===== config.mk =====
export PLATFORM = ihp-sg13g2
export DESIGN_NAME = snake_dir_ctrl_flat
export DESIGN_NICKNAME = d
export VERILOG_FILES = /design/src/rtl/snake_dir_ctrl_if.sv /design/src/rtl/snake_dir_ctrl.sv /design/src/flat_wrapper.sv
export SDC_FILE = /design/constraint.sdc
export NUM_CORES = 1
export LEC_CHECK = 0
export ABC_AREA = 1
export BUFFER_PORTS_ARGS = -buffer_cell sg13g2_buf_4
export CORE_ASPECT_RATIO = 0.5
export CORE_UTILIZATION = 55
export DETAILED_ROUTE_END_ITERATION = 8
export PLACE_DENSITY = 0.85
export RECOVER_POWER = 25
export SLEW_MARGIN = 25
export SYNTH_ARGS = -nofsm -noshare
export SYNTH_HDL_FRONTEND = slang
export SYNTH_SLANG_ARGS = --single-unit

===== constraint.sdc =====
create_clock -name clk25 -period 1.7 [get_ports clk25]
set_input_delay 0 -clock clk25 [delete_from_list [all_inputs] [get_ports clk25]]
set_output_delay 0 -clock clk25 [all_outputs]
set_load 0.005 [all_outputs]

===== src/rtl/snake_dir_ctrl_if.sv =====
// Button/collision inputs and move/step/paused outputs of snake_dir_ctrl.
// The score signal exists only when SNAKE_SPEEDUP_EN is defined.
interface snake_dir_ctrl_if;
   logic [4:0] btn;
   logic       lose;
`ifdef SNAKE_SPEEDUP_EN
   logic [7:0] score;
`endif
   logic [2:0] move;
   logic       step;
   logic       paused;

   modport master (
`ifdef SNAKE_SPEEDUP_EN
      output score,
`endif
      output btn, lose,
      input  move, step, paused
   );

   modport slave (
`ifdef SNAKE_SPEEDUP_EN
      input  score,
`endif
      input  btn, lose,
      output move, step, paused
   );
endinterface


===== src/rtl/snake_dir_ctrl.sv =====
// Snake direction control: button debounce, 2-deep direction queue and step strobe.
// Optional SNAKE_SPEEDUP_EN shortens the step period as the score grows.
module snake_dir_ctrl #(
   parameter int unsigned STEP_DIV  = 6_250_000,
   parameter int unsigned DB_CYCLES = 250_000,
   parameter int unsigned SPEED_DEC = 50_000,
   parameter int unsigned MIN_DIV   = 2_500_000
) (
   input  logic             clk25,
   input  logic             reset,
   snake_dir_ctrl_if.slave  bus
);
   localparam int DBW = $clog2(DB_CYCLES + 1);

   typedef enum logic [1:0] {S_IDLE, S_RUN, S_PAUSE, S_DEAD} state_t;

   state_t           r_state;
   logic [4:0]       r_sync1, r_sync2, r_db, r_press;
   logic [DBW-1:0]   r_dbcnt [5];
   logic [1:0]       r_dir;
   logic [1:0]       r_q [2];
   logic [1:0]       r_qcnt;
   logic [31:0]      r_cnt;
   logic [2:0]       r_move;
   logic             r_step, r_paused;

   logic [31:0]      w_period;
   logic [3:0]       w_dpress;
   logic [1:0]       w_win, w_dir_p, w_q0_p, w_qcnt_p, w_ref;
   logic             w_wrap, w_pop, w_push;

   // r_press pulses for one cycle when a debounced bit rises
   always_ff @(posedge clk25) begin
      if (reset) begin
         r_sync1 <= '0;
         r_sync2 <= '0;
         r_db    <= '0;
         r_press <= '0;
         for (int i = 0; i < 5; i++) r_dbcnt[i] <= '0;
      end else begin
         r_sync1 <= bus.btn;
         r_sync2 <= r_sync1;
         r_press <= '0;
         for (int i = 0; i < 5; i++) begin
            if (r_sync2[i] == r_db[i]) begin
               r_dbcnt[i] <= '0;
            end else if (r_dbcnt[i] == DBW'(DB_CYCLES - 1)) begin
               r_dbcnt[i] <= '0;
               r_db[i]    <= r_sync2[i];
               r_press[i] <= r_sync2[i];
            end else begin
               r_dbcnt[i] <= r_dbcnt[i] + 1'b1;
            end
         end
      end
   end

`ifdef SNAKE_SPEEDUP_EN
   logic [31:0] w_dec;
   assign w_dec = 32'(bus.score) * SPEED_DEC;
   always_comb begin
      w_period = 32'(MIN_DIV);
      if (w_dec < STEP_DIV && (STEP_DIV - w_dec) > MIN_DIV) w_period = STEP_DIV - w_dec;
   end
`else
   assign w_period = 32'(STEP_DIV);
`endif

   // >= so that a period shrinking below the current count wraps at once
   assign w_wrap   = (r_cnt >= w_period - 32'd1);
   assign w_dpress = r_press[3:0];

   always_comb begin
      w_win = 2'd0;
      for (int i = 3; i >= 0; i--) if (w_dpress[i]) w_win = 2'(i);
   end

   // Pop happens before the push check, so pushes see the post-pop tail
   assign w_pop    = (r_state == S_RUN) && !bus.lose && !r_press[4] && w_wrap && (r_qcnt != 2'd0);
   assign w_dir_p  = w_pop ? r_q[0] : r_dir;
   assign w_q0_p   = w_pop ? r_q[1] : r_q[0];
   assign w_qcnt_p = r_qcnt - {1'b0, w_pop};
   assign w_ref    = (w_qcnt_p == 2'd0) ? w_dir_p : (w_qcnt_p == 2'd1) ? w_q0_p : r_q[1];
   assign w_push   = (|w_dpress) && !bus.lose && (r_state == S_RUN || r_state == S_PAUSE) &&
                     (w_win != w_ref) && (w_win != (w_ref ^ 2'b10)) && (w_qcnt_p != 2'd2);

   always_ff @(posedge clk25) begin
      if (reset) begin
         r_state  <= S_IDLE;
         r_dir    <= 2'b00;
         r_q[0]   <= 2'b00;
         r_q[1]   <= 2'b00;
         r_qcnt   <= 2'd0;
         r_cnt    <= 32'd0;
         r_move   <= 3'b100;
         r_step   <= 1'b0;
         r_paused <= 1'b1;
      end else begin
         r_step <= 1'b0;
         r_dir  <= w_dir_p;
         r_q[0] <= w_q0_p;
         r_qcnt <= w_qcnt_p + {1'b0, w_push};
         if (w_push) r_q[w_qcnt_p[0]] <= w_win;
         if (bus.lose) begin
            r_state  <= S_DEAD;
            r_move   <= 3'b100;
            r_paused <= 1'b0;
         end else begin
            case (r_state)
               S_IDLE: if (|w_dpress) begin
                  r_dir    <= w_win;
                  r_cnt    <= 32'd0;
                  r_state  <= S_RUN;
                  r_move   <= {1'b0, w_win};
                  r_paused <= 1'b0;
               end
               S_RUN: if (r_press[4]) begin
                  r_state  <= S_PAUSE;
                  r_move   <= 3'b100;
                  r_paused <= 1'b1;
               end else begin
                  if (w_wrap) begin
                     r_cnt  <= 32'd0;
                     r_step <= 1'b1;
                  end else begin
                     r_cnt  <= r_cnt + 32'd1;
                  end
                  r_move <= {1'b0, w_dir_p};
               end
               S_PAUSE: if (r_press[4]) begin
                  r_state  <= S_RUN;
                  r_move   <= {1'b0, r_dir};
                  r_paused <= 1'b0;
               end
               S_DEAD: ;
               default: ;
            endcase
         end
      end
   end

   assign bus.move   = r_move;
   assign bus.step   = r_step;
   assign bus.paused = r_paused;
endmodule

===== src/flat_wrapper.sv =====
// flat-port wrapper written by rule: the top's interface ports become plain ports
module snake_dir_ctrl_flat 
#(
   parameter int unsigned STEP_DIV  = 6_250_000,
   parameter int unsigned DB_CYCLES = 250_000,
   parameter int unsigned SPEED_DEC = 50_000,
   parameter int unsigned MIN_DIV   = 2_500_000
)
  (clk25, reset, bus_btn, bus_lose, bus_move, bus_step, bus_paused);
  snake_dir_ctrl_if bus_i ();
  input  logic clk25;
  input  logic reset;
  input wire logic [$bits(bus_i.btn)-1:0] bus_btn;
  input wire logic [$bits(bus_i.lose)-1:0] bus_lose;
  output wire logic [$bits(bus_i.move)-1:0] bus_move;
  output wire logic [$bits(bus_i.step)-1:0] bus_step;
  output wire logic [$bits(bus_i.paused)-1:0] bus_paused;
  assign bus_i.btn = bus_btn;
  assign bus_i.lose = bus_lose;
  assign bus_move = bus_i.move;
  assign bus_step = bus_i.step;
  assign bus_paused = bus_i.paused;
  snake_dir_ctrl #(.STEP_DIV(STEP_DIV), .DB_CYCLES(DB_CYCLES), .SPEED_DEC(SPEED_DEC), .MIN_DIV(MIN_DIV)) u_core (.clk25(clk25), .reset(reset), .bus(bus_i));
endmodule

* Yosys cells after proc, flatten, opt, wreduce, memory -nomap -nowiden
Memory sizes are Yosys's and may differ from the RTL's.
Cells that the tools add are included.
** Storage, ports and cells
- Input port bits :: 8
- Memory bits (writable) :: 94
- Memories kept :: 2
- Flip-flop bits (word level) :: 63
- Word-level logic and storage cells :: 226
** Memory list
- u_core.r_dbcnt :: depth 5, bits a word 18, rd ports 5, clocked after memory_dff 0, write ports 5, RTL line snake_dir_ctrl.sv:19 : logic [DBW-1:0] r_dbcnt [5];
- u_core.r_q :: depth 2, bits a word 2, rd ports 2, clocked after memory_dff 0, write ports 2, RTL line snake_dir_ctrl.sv:21 : logic [1:0] r_q [2];
** Cells by class
- $add $sub $neg :: 8
- Magnitude comparators :: 1
- Eq/ne operators :: 22
- Multiplexer cells :: 110
- Reduce and logical (&&, ||, !) cells :: 35
- Bitwise gates (word level) :: 29
** Operator list (number)
- two-way mux 18 bit :: 15
- two-way mux 32 bit :: 3
- adder 18 x 1 -> 18 bit, second input constant :: 5
- == test 18 bit, second input constant :: 5
- two-way mux 1 bit :: 68
- one-hot mux 32 bit (2 select lines) :: 1
- two-way mux 2 bit :: 17
- adder 32 x 1 -> 32 bit, second input constant :: 1
- greater-or-equal comparator 32 x 23 -> 1 bit, second input constant :: 1
- bitwise OR 1 bit :: 16
- OR reduction 3 bit :: 5
- NOT 1 bit :: 13
- AND reduction 2 bit :: 5
- logical AND 1 bit :: 9
- two-way mux 3 bit :: 3
- != test 3 x 2 -> 1 bit, second input constant :: 3
- one-hot mux 3 bit (3 select lines) :: 1
- AND reduction 4 bit :: 2
- OR reduction 4 bit :: 2
- one-hot mux 2 bit (3 select lines) :: 1
- == test 1 bit :: 5
- == test 2 x 1 -> 1 bit, second input constant :: 2
- logical NOT 2 bit :: 2
- != test 2 x 1 -> 1 bit, second input constant :: 2
- other kinds (13) :: 18

* Depth between registers and ports, before layout
Gate-level depths: netlist of the first run.
- Depth in word-level cells :: 18
- Mapped depth :: 26
- Gate-level depth less buffers :: 26

* Least setup slack after synthesis of the first run
No wires, ideal clock.
- Path kind :: reg2reg
- Start point :: memory u_core.r_dbcnt[0][0] in the netlist's numbering
- End point :: memory u_core.r_dbcnt[0][17] in the netlist's numbering
- Buffers on the path :: 0
- Arrival :: 1.466 ns
- Cell stages (with the launch flop) :: 26
- Path slack :: 0.112 ns
- Path through :: dfrbpq_1 > nand2_2 > inv_4 > nand2_2 > inv_4 > nand2_2 > inv_4 > nand2_2 > inv_4 > nand2_2 > nor2_2 > nand2_2 > inv_4 > nand2_2 > inv_4 > nand2_2 > inv_4 > nand2_2 > nor2b_2 > nand2_2 > nor2b_2 > nand2_2 > nor2b_2 > nand2_2 > o21ai_1 > a21oi_1
** RTL lines (RTL line)
- start, declared :: snake_dir_ctrl.sv:19

==> results.md, run 1 <==
* Status: complete, but fails checks
* Violated checks: max-fanout violations, negative setup slack
* Top cells by area, synth: dfrbpq_1 (56%), nor3_1 (7.7%), nor2_1 (7.4%)
* 1st-iter DRT viols at 736
* Worst Setup Start Kind: flip-flop
* Kind of critical path: reg -> reg
* Antenna viol nets, final at 0
* Slew Viols, Final at 0
* Worst Path Buf+Inv at 6
* Final setup violating endpoints at 30
* Most frequent cells in the layout: buf_1 (177), tiehi (148), dfrbpq_1 (132)
* Global-route wire length before repair at 35,700 um
* Die height at 144 um
* Max rail drop VDD at 5.79 mV
* Commonest non-fill, non-tap cell in the layout: buf_1
* Fmax achieved at 0.494 GHz
* CP delay by family, top: simple AND/OR/NAND/NOR gates
* Worst r2r dst: u_core.r_dbcnt[2][17]
* Remaining routing DRC violations at 0
* Total power at 9070 uW
* RePlAce Congestion at 0.437
* Max-Cap Viols at 0
* Min-Delay Path Depth at 3
* Synth-to-layout area growth at 34.6%
* Post-synthesis sequential area ratio at 55.7%
* Worst-path maximum fanout at 3
* Mean post-synth cell area at 16.1 um^2
* Clock Skew at 5.49 ps
* CTS root buffer: buf_8
* Crit path cell chain: nand2_2 > inv_4 > nand2_2 > inv_4 > nand2_2 > nor2_2 > nand2_2 > inv_4 > nand2_2 > nor2_2 > nand2_2 > inv_4 > nand2_2 > inv_4 > nand2_2 > inv_4 > nand2_2 > nor2_2 > nand2_2 > nor2b_2 > nand2_2 > nor2b_2 > xnor2_1 > nor2_1
* Via density at 5.86
* Crit path launch: u_core.r_dbcnt[2][1]
* Setup crit end kind: flip-flop
* Post-route setup slack at -323 ps
* Share of layout cells above drive strength 1 at a little under a quarter
* Post-Place Cell Area at 14,500 um^2
* Tcrit/Tclk final at 119%
* Starting Density at 56.7%
* Worst-Skew Late Latency at 370 ps
* CP Depth at 24
* Critical Path Sink: u_core.r_dbcnt[2][17]
* RSZ-0062 raised after global routing: true
* CORE AREA at 23,000 um^2
* Synth Register Bits at between 100 and 150
* Pwr per Cell Area at 518 nW/um^2
* Vias in the first global route at around 6.0k
* Filler cells at 760
* # Taps at 0
* Mapped Area at 13,000 um^2
* Port Buffers at 12
* Leak at 0.502 uW
* Overall global routing resource usage at 8.29%
* Worst-path clk slew at ~30 ps
* Max-fanout violation count at 1
* Drt wl/cell at roughly 24 um
* CP Data Arrival Time at 2270 ps
* Synth unique cells at 33
* Slowest library cell on the worst path: dfrbpq_2
* Post-layout min period at 2020 ps
* Rows at 28
* Worst reg2reg startpoint: u_core.r_dbcnt[2][1]
* Hold Violations, Final at 0
* Htree depth at 5
* Max Root-Sink Buffers at 3
* Post-DP HPWL at 12,900 um
* Largest net degree at the start of global routing at 17
* Overall routed net length at 29,200 um
* Reg2reg setup slack at -320 ps
* Most common cell on crit path: nand2_2
* Syn Inst Count at approximately 810
* Worst slew pin tran at 322 ps
* Die area at 36,300 um^2
* Crit path required time at 1950 ps
* Ant. Diodes at 0
* Worst slew margin at 87.2%
* Initial antenna violation count at 0
* Most used DFF post-synth: dfrbpq_1
* Sink Count at between 100 and 150
* Vias at 7,115
* Total CTS buffers at 49
* DRT Pass-1 Iters at 4
* I/O Pins at 13
* GRT Residual Overflow at 0
* Hold Path Class: in -> reg
* Final Instance Area at 17,500 um^2
* Slowest Stage Delay on Critical Path at 210 ps
* Die W at 253 um
* Yosys synthesis warning count at 1
* Pre-CTS setup slack at -70.4 ps
* CTS tree: built
* Cell taking the most area after synthesis: dfrbpq_1
* Nets at about 1.2k
* Worst r2r path cells at 24
* Top cell type's share of synthesized area at 55.7%
==> worst min-delay path, cell delays in order <==
cell and delay (ps):
dlygate4sd3_1 360, buf_4 80, nor2b_1 70
==> cells in the mapped netlist (2+ instances only) <==
library cell,number
a21oi_2,2
nor2_2,25
a221oi_1,2
and4_1,2
nor3_1,111
nand2_1,45
buf_1,13
buf_4,2
inv_1,77
xor2_1,2
nor4_1,11
nand3b_1,4
and2_1,2
nor3_2,5
a21oi_1,17
inv_2,24
xnor2_1,4
nor2_1,133
dfrbpq_1,148
nand2b_1,10
nor2b_2,11
nand4_1,9
o21ai_1,13
inv_4,17
nand2_2,75
nor2b_1,17
nand3_1,21
==> registers in the layout, summed over array words and instances (netlist names), 2 cells and up <==
register         cells
u_core.bus.move      3
u_core.r_sync2       5
u_core.r_press       5
u_core.r_q           4
u_core.r_db          5
u_core.r_sync1       5
u_core.r_qcnt        2
u_core.r_cnt        23
u_core.r_dir         2
u_core.r_state       2
u_core.r_dbcnt      90
==> per-layer routing <==
metal / routed length, um / track usage [%]
Metal5: 34 / 0
Metal4: 3170 / 0.419
Metal3: 9980 / 10.6
Metal2: 16000 / 24.2
==> logic make-up (layout without fill, tap and decap cells) <==
logic type / Yosys count / after routing / share of synthesized area (%)
and+or+nand+nor: 484 / 484 / 33.9
AOI/OAI and AO/OA: 36 / 36 / 2.72
other: 1 / 148 / 0.0558
xor gates and xnor gates: 6 / 6 / 0.669
buffers and inverters: 133 / 392 / 6.93
DFF: 148 / 148 / 55.7
==> area by class of cell <==
cell class / instances / area, um^2 / share of cell area [%]
Clock inverter: 12 / 65.3 / 0.373
Tie cell: 148 / 1070 / 6.13
Sequential cell: 148 / 7280 / 41.6
Inverter: 118 / 795 / 4.54
Multi-Input combinational cell: 526 / 5050 / 28.9
Clock buffer: 49 / 1500 / 8.59
Timing Repair Buffer: 213 / 1740 / 9.96
==> worst min path at each step <==
stage | start | endpoint | slack, ps
2_1_floorplan | bus_btn[0] | u_core.r_sync1[0] | 90
3_3_place_gp | bus_btn[2] | u_core.r_sync1[2] | 150
3_5_place_dp | bus_btn[2] | u_core.r_sync1[2] | 160
4_1_cts | reset | u_core.r_sync2[1] | 160
5_1_grt | bus_btn[1] | u_core.r_sync1[1] | 170
6_report | bus_btn[1] | u_core.r_sync1[1] | 180
==> through the flow <==
step / utilization (%) / hold slack (ps) / std cells / setup TNS [ps]
2_1_floorplan: - / 90.1 / 955 / 0
3_3_place_gp: 63.0 / 154 / 999 / 0
3_5_place_dp: 63.0 / 157 / 999 / -112
4_1_cts: 71.9 / 157 / 1107 / -6.70
5_1_grt: 76.3 / 166 / 1214 / -7270
6_report: 76.3 / 182 / 1214 / -3300
==> power by group <==
part / total, uW / internal [uW] / switching [uW]
clock network: 4140 / 2810 / 1330
logic: 176 / 54.3 / 122
registers: 4750 / 4740 / 10.5
total: 9070 / 7610 / 1460
==> timing repair <==
action	in CTS	in global routing
gates cloned	0	0
setup buffers	37	117
pin swaps	9	49
setup endpoints to repair	14	36
hold buffers	10	0
gates resized for setup	10	67
hold endpoints to repair	24	0
(Power assumes the default switching activity.)
==> inputs of run 2 (changes only) <==
CAP_MARGIN = 20   (was default)
CORE_UTILIZATION = 65   (was 55)
PLACE_DENSITY = 0.93   (was 0.85)
clock period = 2.4 ns   (was 1.7 ns; I/O delays follow)
==> run 2 against run 1 <==
Against the previous run:
- the flow finishes with violations (max-fanout violations)
- worst setup slack better by 560 ps
- design area is 9.0% lower
- critical endpoint unchanged
- flip-flop and latch count stayed put
- largest power group unchanged
==> results.md, run 2 (synthesized netlist as in run 1, its figures left out) <==
* Status: complete, but fails checks
* Violated checks: max-fanout violations
* Post-route insts no fill at 1,042
* PostCTS Resize Cnt at 0
* Placed Instances at just under 1k
* Setup TNS after final layout at 0 ps
* Die W at 235 um
* Worst Hold Margin at 163 ps
* Most common cell on crit path: nand2_2
* CTS tree: built
* Total CTS buffers at 49
* Internal power at 5380 uW
* Worst-Skew Late Latency at ~380 ps
* Synth-to-layout area growth at 22.5%
* Slew Viols, Final at 0
* Kind of critical path: reg -> reg
* Worst slew pin tran at approximately 340 ps
* Global-route wire length before repair at approximately 40,000 um
* Slowest Stage Delay on Critical Path at 200 ps
* Worst Path Buf+Inv at 6
* Tcrit/Tclk final at between 90% and 100%
* Overall routed net length at about 27,000 um
* Most frequent cells in the layout: dfrbpq_1 (148), tiehi (148), nor2_1 (133)
* Biggest regs: u_core.r_dbcnt (90), u_core.r_cnt (23)
* Max-Cap Viols at 0
* Vias at 6,449
* Worst-path clk slew at 30 ps
* I/O Pins at 13
* Seq pwr share at 52.4%
* Pwr per Cell Area at 403 nW/um^2
* Max Root-Sink Buffers at 3
* Die height at 135 um
* Remaining routing DRC violations at 0
* Worst-path maximum fanout at 3
* Ant. Diodes at 0
* Via density at ~6.2
* Overall global routing resource usage at 10.8%
* Worst Setup Start Kind: flip-flop
* Rows at 26
* Psw at approximately 1000 uW
* Starting Density at around two thirds
* Nets at 1,040
* Switching share of power at 16.2%
* Post-DP HPWL at 13,600 um
* Setup crit end kind: flip-flop
* # Taps at 0
* Top reg by flops: u_core.r_dbcnt
* Hold Path Class: in -> reg
* Largest register FFs at 90
* Share of layout cells above drive strength 1 at 19.6%
* Crit path cell chain: nand2_1 > inv_4 > nand2_1 > inv_4 > nand2_1 > nor2_2 > nand2_2 > inv_4 > nand2_2 > nor2_2 > nand2_2 > inv_4 > nand2_2 > inv_4 > nand2_2 > inv_4 > nand2_2 > nor2_2 > nand2_2 > nor2b_2 > nand2_2 > nor2b_2 > xnor2_1 > nor2_1
* Filler cells at around 630
* Sink Count at 148
* Clock Skew at approximately 13 ps
* Crit path required time at 2650 ps
* Max rail drop VDD at 7.32 mV
* Vias in the first global route at 6,093
* Post-layout min period at 2160 ps
* RePlAce Congestion at 0.459
* Largest net degree at the start of global routing at 17
* Drt wl/cell at 26.2 um
* CORE AREA at 19,600 um^2
* CTS root buffer: buf_8
* Final setup violating endpoints at 0
* CP Data Arrival Time at 2410 ps
* Worst slew margin at 86.5%
* Gate power share at 1.8%
* 1st-iter DRT viols at 774
* Clk pwr share at between 40% and 50%
* CP delay by family, top: simple AND/OR/NAND/NOR gates
* GRT Residual Overflow at 0
* Die area at 31,700 um^2
* Slowest library cell on the worst path: dfrbpq_1
* Hold Violations, Final at 0
* DRT Pass-1 Iters at 5
* Fmax achieved at 0.462 GHz
* Leak at 0.359 uW
* Initial antenna violation count at 0
* Antenna viol nets, final at 0
* Max-fanout violation count at 1
* Htree depth at 5
* RSZ-0062 raised after global routing: false
* Port Buffers at 12
[run 2: timing repair]
action	CTS	global route
setup endpoints to repair	0	2
setup buffers	0	4
hold buffers	7	0
endpoints found under the hold margin	19	0
[run 2: final timing paths]
check | slack [ps] | cells after the start | endpoint | start
max | 240 | 24 | u_core.r_dbcnt[2][17] | u_core.r_dbcnt[2][0]
min | 160 | 3 | u_core.r_sync1[0] | bus_btn[0]
max reg2reg | 240 | 24 | u_core.r_dbcnt[2][17] | u_core.r_dbcnt[2][0]
min reg2reg | 260 | 1 | u_core.r_sync2[4] | u_core.r_sync1[4]
[run 2: tightest hold or removal path, delay by kind of cell]
family                 cells  cell delay [ps]
buffers and inverters      2              440
AND/OR/NAND/NOR            1               60
[run 2: area by class of cell]
class	count	area (um^2)	share of cell area [%]
Clock inverter	12	65.3	0.410
Clock buffer	49	1500	9.44
Timing Repair Buffer	41	455	2.86
Multi-Input combinational cell	526	4810	30.2
Sequential cell	148	7250	45.5
Inverter	118	775	4.86
Tie cell	148	1070	6.74
[run 2: metrics by stage]
step	instance area [um^2]	setup WS [ps]	power [uW]	utilization [%]
floorplan	14100	812	3450	-
global placement	14300	657	3480	72.7
detailed placement	14300	494	3480	72.7
CTS	15900	262	6360	81.2
global route	15900	39.5	6540	81.2
finish	15900	237	6420	81.2
[run 2: per-layer routing]
metal | up-vias | track usage [%] | wire [um] | part of all wire (%)
Metal1 | 3007 | - | - | -
Metal2 | 2965 | 29.6 | 14300 | 52
Metal3 | 462 | 14.0 | 9670 | 35
Metal4 | 15 | 1.64 | 3210 | 12
Metal5 | - | 0 | 101 | 0.37
[run 2: power by group through the flow]
| stage | combinational, uW | sequential, uW | clock [uW] |
|---|---|---|---|
| final | 115 | 3360 | 2940 |
| after CTS | 101 | 3370 | 2890 |
| after detailed placement | 88.4 | 3390 | 0 |
| after global placement | 85.8 | 3390 | 0 |
| after floorplan | 64.7 | 3390 | 0 |
| after global routing | 127 | 3360 | 3050 |
==> inputs of run 3 (changes only) <==
CELL_PAD_IN_SITES_DETAIL_PLACEMENT = 1   (was default)
CELL_PAD_IN_SITES_GLOBAL_PLACEMENT = 1   (was default)
CORE_UTILIZATION = 53   (was 65)
==> run 3 against run 2 <==
Against the previous run:
- combinational power increased by 5%
- highest routed layer is now Metal4
- register-to-register slack improved by 20 ps
- critical path type unchanged
- clock power increased by 1%
- routed wire length increased by 17%
- non-clock buffer count unchanged
- the flow still finishes with violations (max-fanout violations)
- flip-flop and latch count unchanged
- sequential share of layout area increased by 0.062 points
- maximum frequency increased by 0.85%
- total power increased by 0.70%
- clock-buffer cell count unchanged
- worst setup slack improved by 18 ps
==> results.md, run 3 (synthesized netlist as in run 1, its figures left out) <==
* Most frequent cells in the layout: dfrbpq_1 (148), tiehi (148), nor2_1 (133)
* Tcrit/Tclk final at 89.4%
* Share of layout cells above drive strength 1 at a little under a fifth
* Worst Path Buf+Inv at 7
* Overall routed net length at 31,900 um
* # Taps at 0
* Post-layout min period at 2140 ps
* WL Metal2 at 18,400 um
* Crit path cell chain: nand2_2 > inv_2 > nand2_2 > inv_2 > nand2_1 > nor2b_2 > nand2_2 > nor2_2 > nand2_1 > inv_2 > nand2_2 > inv_2 > nand2_2 > nor2_2 > nand2_2 > nor2_2 > nand2_1 > inv_2 > nand2_2 > inv_2 > nand2_2 > inv_2 > o21ai_1 > a21oi_1
* Kind of critical path: reg -> reg
* Worst Setup Start Kind: flip-flop
* CP Data Arrival Time at 2380 ps
* Slew Viols, Final at 0
* Hold Violations, Final at 0
* Fmax achieved at 0.466 GHz
* Ant. Diodes at 0
* Setup crit end kind: flip-flop
* Port Buffers at 12
* Die height at 146 um
* Max-fanout violation count at 1
* Final setup violating endpoints at 0
* Htree depth at 5
* Post-route insts no fill at 1,042
* Hold Path Class: in -> reg
* Starting Density at 55.5%
* Leak at 0.442 uW
* Worst Hold Margin at 157 ps
* Worst slew pin tran at about 370 ps
* Nets at 1,040
* Rows at 28
* Post-DP HPWL at between 15,000 and 20,000 um
* Violated checks: max-fanout violations
* GRT Residual Overflow at 0
* I/O Pins at 13
* Slowest Stage Delay on Critical Path at 220 ps
* Largest register FFs at 90
* CTS tree: built
* Worst-path clk slew at 30 ps
* Crit path required time at 2640 ps
* Metal4 WL at 1930 um
* CTS root buffer: buf_8
* Vias in the first global route at 6,669
* CORE AREA at 23,400 um^2
* Worst slew margin at 85.4%
* PostCTS Resize Cnt at 0
* Max rail drop VDD at 6.58 mV
* Placed Instances at 970
* Max layer used: Metal4
* Antenna viol nets, final at 0
* Initial antenna violation count at 0
* Top reg by flops: u_core.r_dbcnt
* Filler cells at 1,483
* Pwr per Cell Area at 406 nW/um^2
* Synth-to-layout area growth at 22.3%
* Metal3 wire len at 11,600 um
* Final Util at 67.9%
* Clock Skew at 17.1 ps
* Most common cell on crit path: nand2_2
* Global-route wire length before repair at approximately 50,000 um
* Sink Count at 148
* Max Root-Sink Buffers at 3
* Total power at 6460 uW
* DRT Pass-1 Iters at 5
* Total CTS buffers at 49
* Via density at 6.28
* FF+latch area at 7250 um^2
* Biggest regs: u_core.r_dbcnt (90), u_core.r_cnt (23)
* Area of the multi-input gates at 4810 um^2
* Worst-path maximum fanout at 4
* Status: complete, but fails checks
* 1st-iter DRT viols at 558
* Slowest library cell on the worst path: dfrbpq_1
* RSZ-0062 raised after global routing: false
* Die W at 257 um
* Vias at 6,543
* Drt wl/cell at 30.6 um
* Largest net degree at the start of global routing at 17
* RePlAce Congestion at 0.454
* Max-Cap Viols at 0
* CP delay by family, top: simple AND/OR/NAND/NOR gates
* Die area at about 37,000 um^2
* Setup TNS after final layout at 0 ps
* Worst-Skew Late Latency at 380 ps
* Remaining routing DRC violations at 0
* Overall global routing resource usage at a little under an eighth
[run 3: path summary, 6_finish.rpt]
path | end | startpoint | depth (start not counted) | slack (ps)
max | u_core.r_dbcnt[1][16] | u_core.r_dbcnt[1][0] | 24 | 260
min | u_core.r_sync1[2] | bus_btn[2] | 3 | 160
max reg2reg | u_core.r_dbcnt[1][16] | u_core.r_dbcnt[1][0] | 24 | 260
min reg2reg | u_core.r_dbcnt[4][0] | u_core.r_dbcnt[4][0] | 1 | 260
[run 3: final cells by class]
cell class	count	area share [%]
Clock buffer	49	9.45
Tie cell	148	6.75
Timing Repair Buffer	41	2.82
Clock inverter	12	0.410
Sequential cell	148	45.6
Multi-Input combinational cell	526	30.2
Inverter	118	4.80
[run 3: what timing repair did]
action / 4_1_cts / 5_1_grt
setup endpoints to repair: 0 / 2
setup buffers: 0 / 4
endpoints found under the hold margin: 21 / 0
hold buffers: 7 / 0
[run 3: routing by layer]
metal | vias up | track usage [%]
Metal1 | 3012 | -
Metal2 | 3230 | 32.8
Metal3 | 301 | 14.9
Metal4 | 0 | 0.603
Metal5 | - | 0
[run 3: per-stage QoR]
stage / instance area [um^2] / setup slack [ps]
5_1_grt: 15900 / 68.7
4_1_cts: 15900 / 312
6_report: 15900 / 255
3_3_place_gp: 14300 / 614
3_5_place_dp: 14300 / 487
2_1_floorplan: 14100 / 812
[run 3: report_power, final]
group	switching (uW)	total, uW	internal, uW
clock network	986	2980	1990
registers	8.79	3360	3360
logic	89.9	121	30.7
total	1080	6460	5380
[run 3: tightest hold or removal path, stage by stage]
cell and delay [ps]:
buf_4 60, nor2b_1 60, dlygate4sd3_1 370
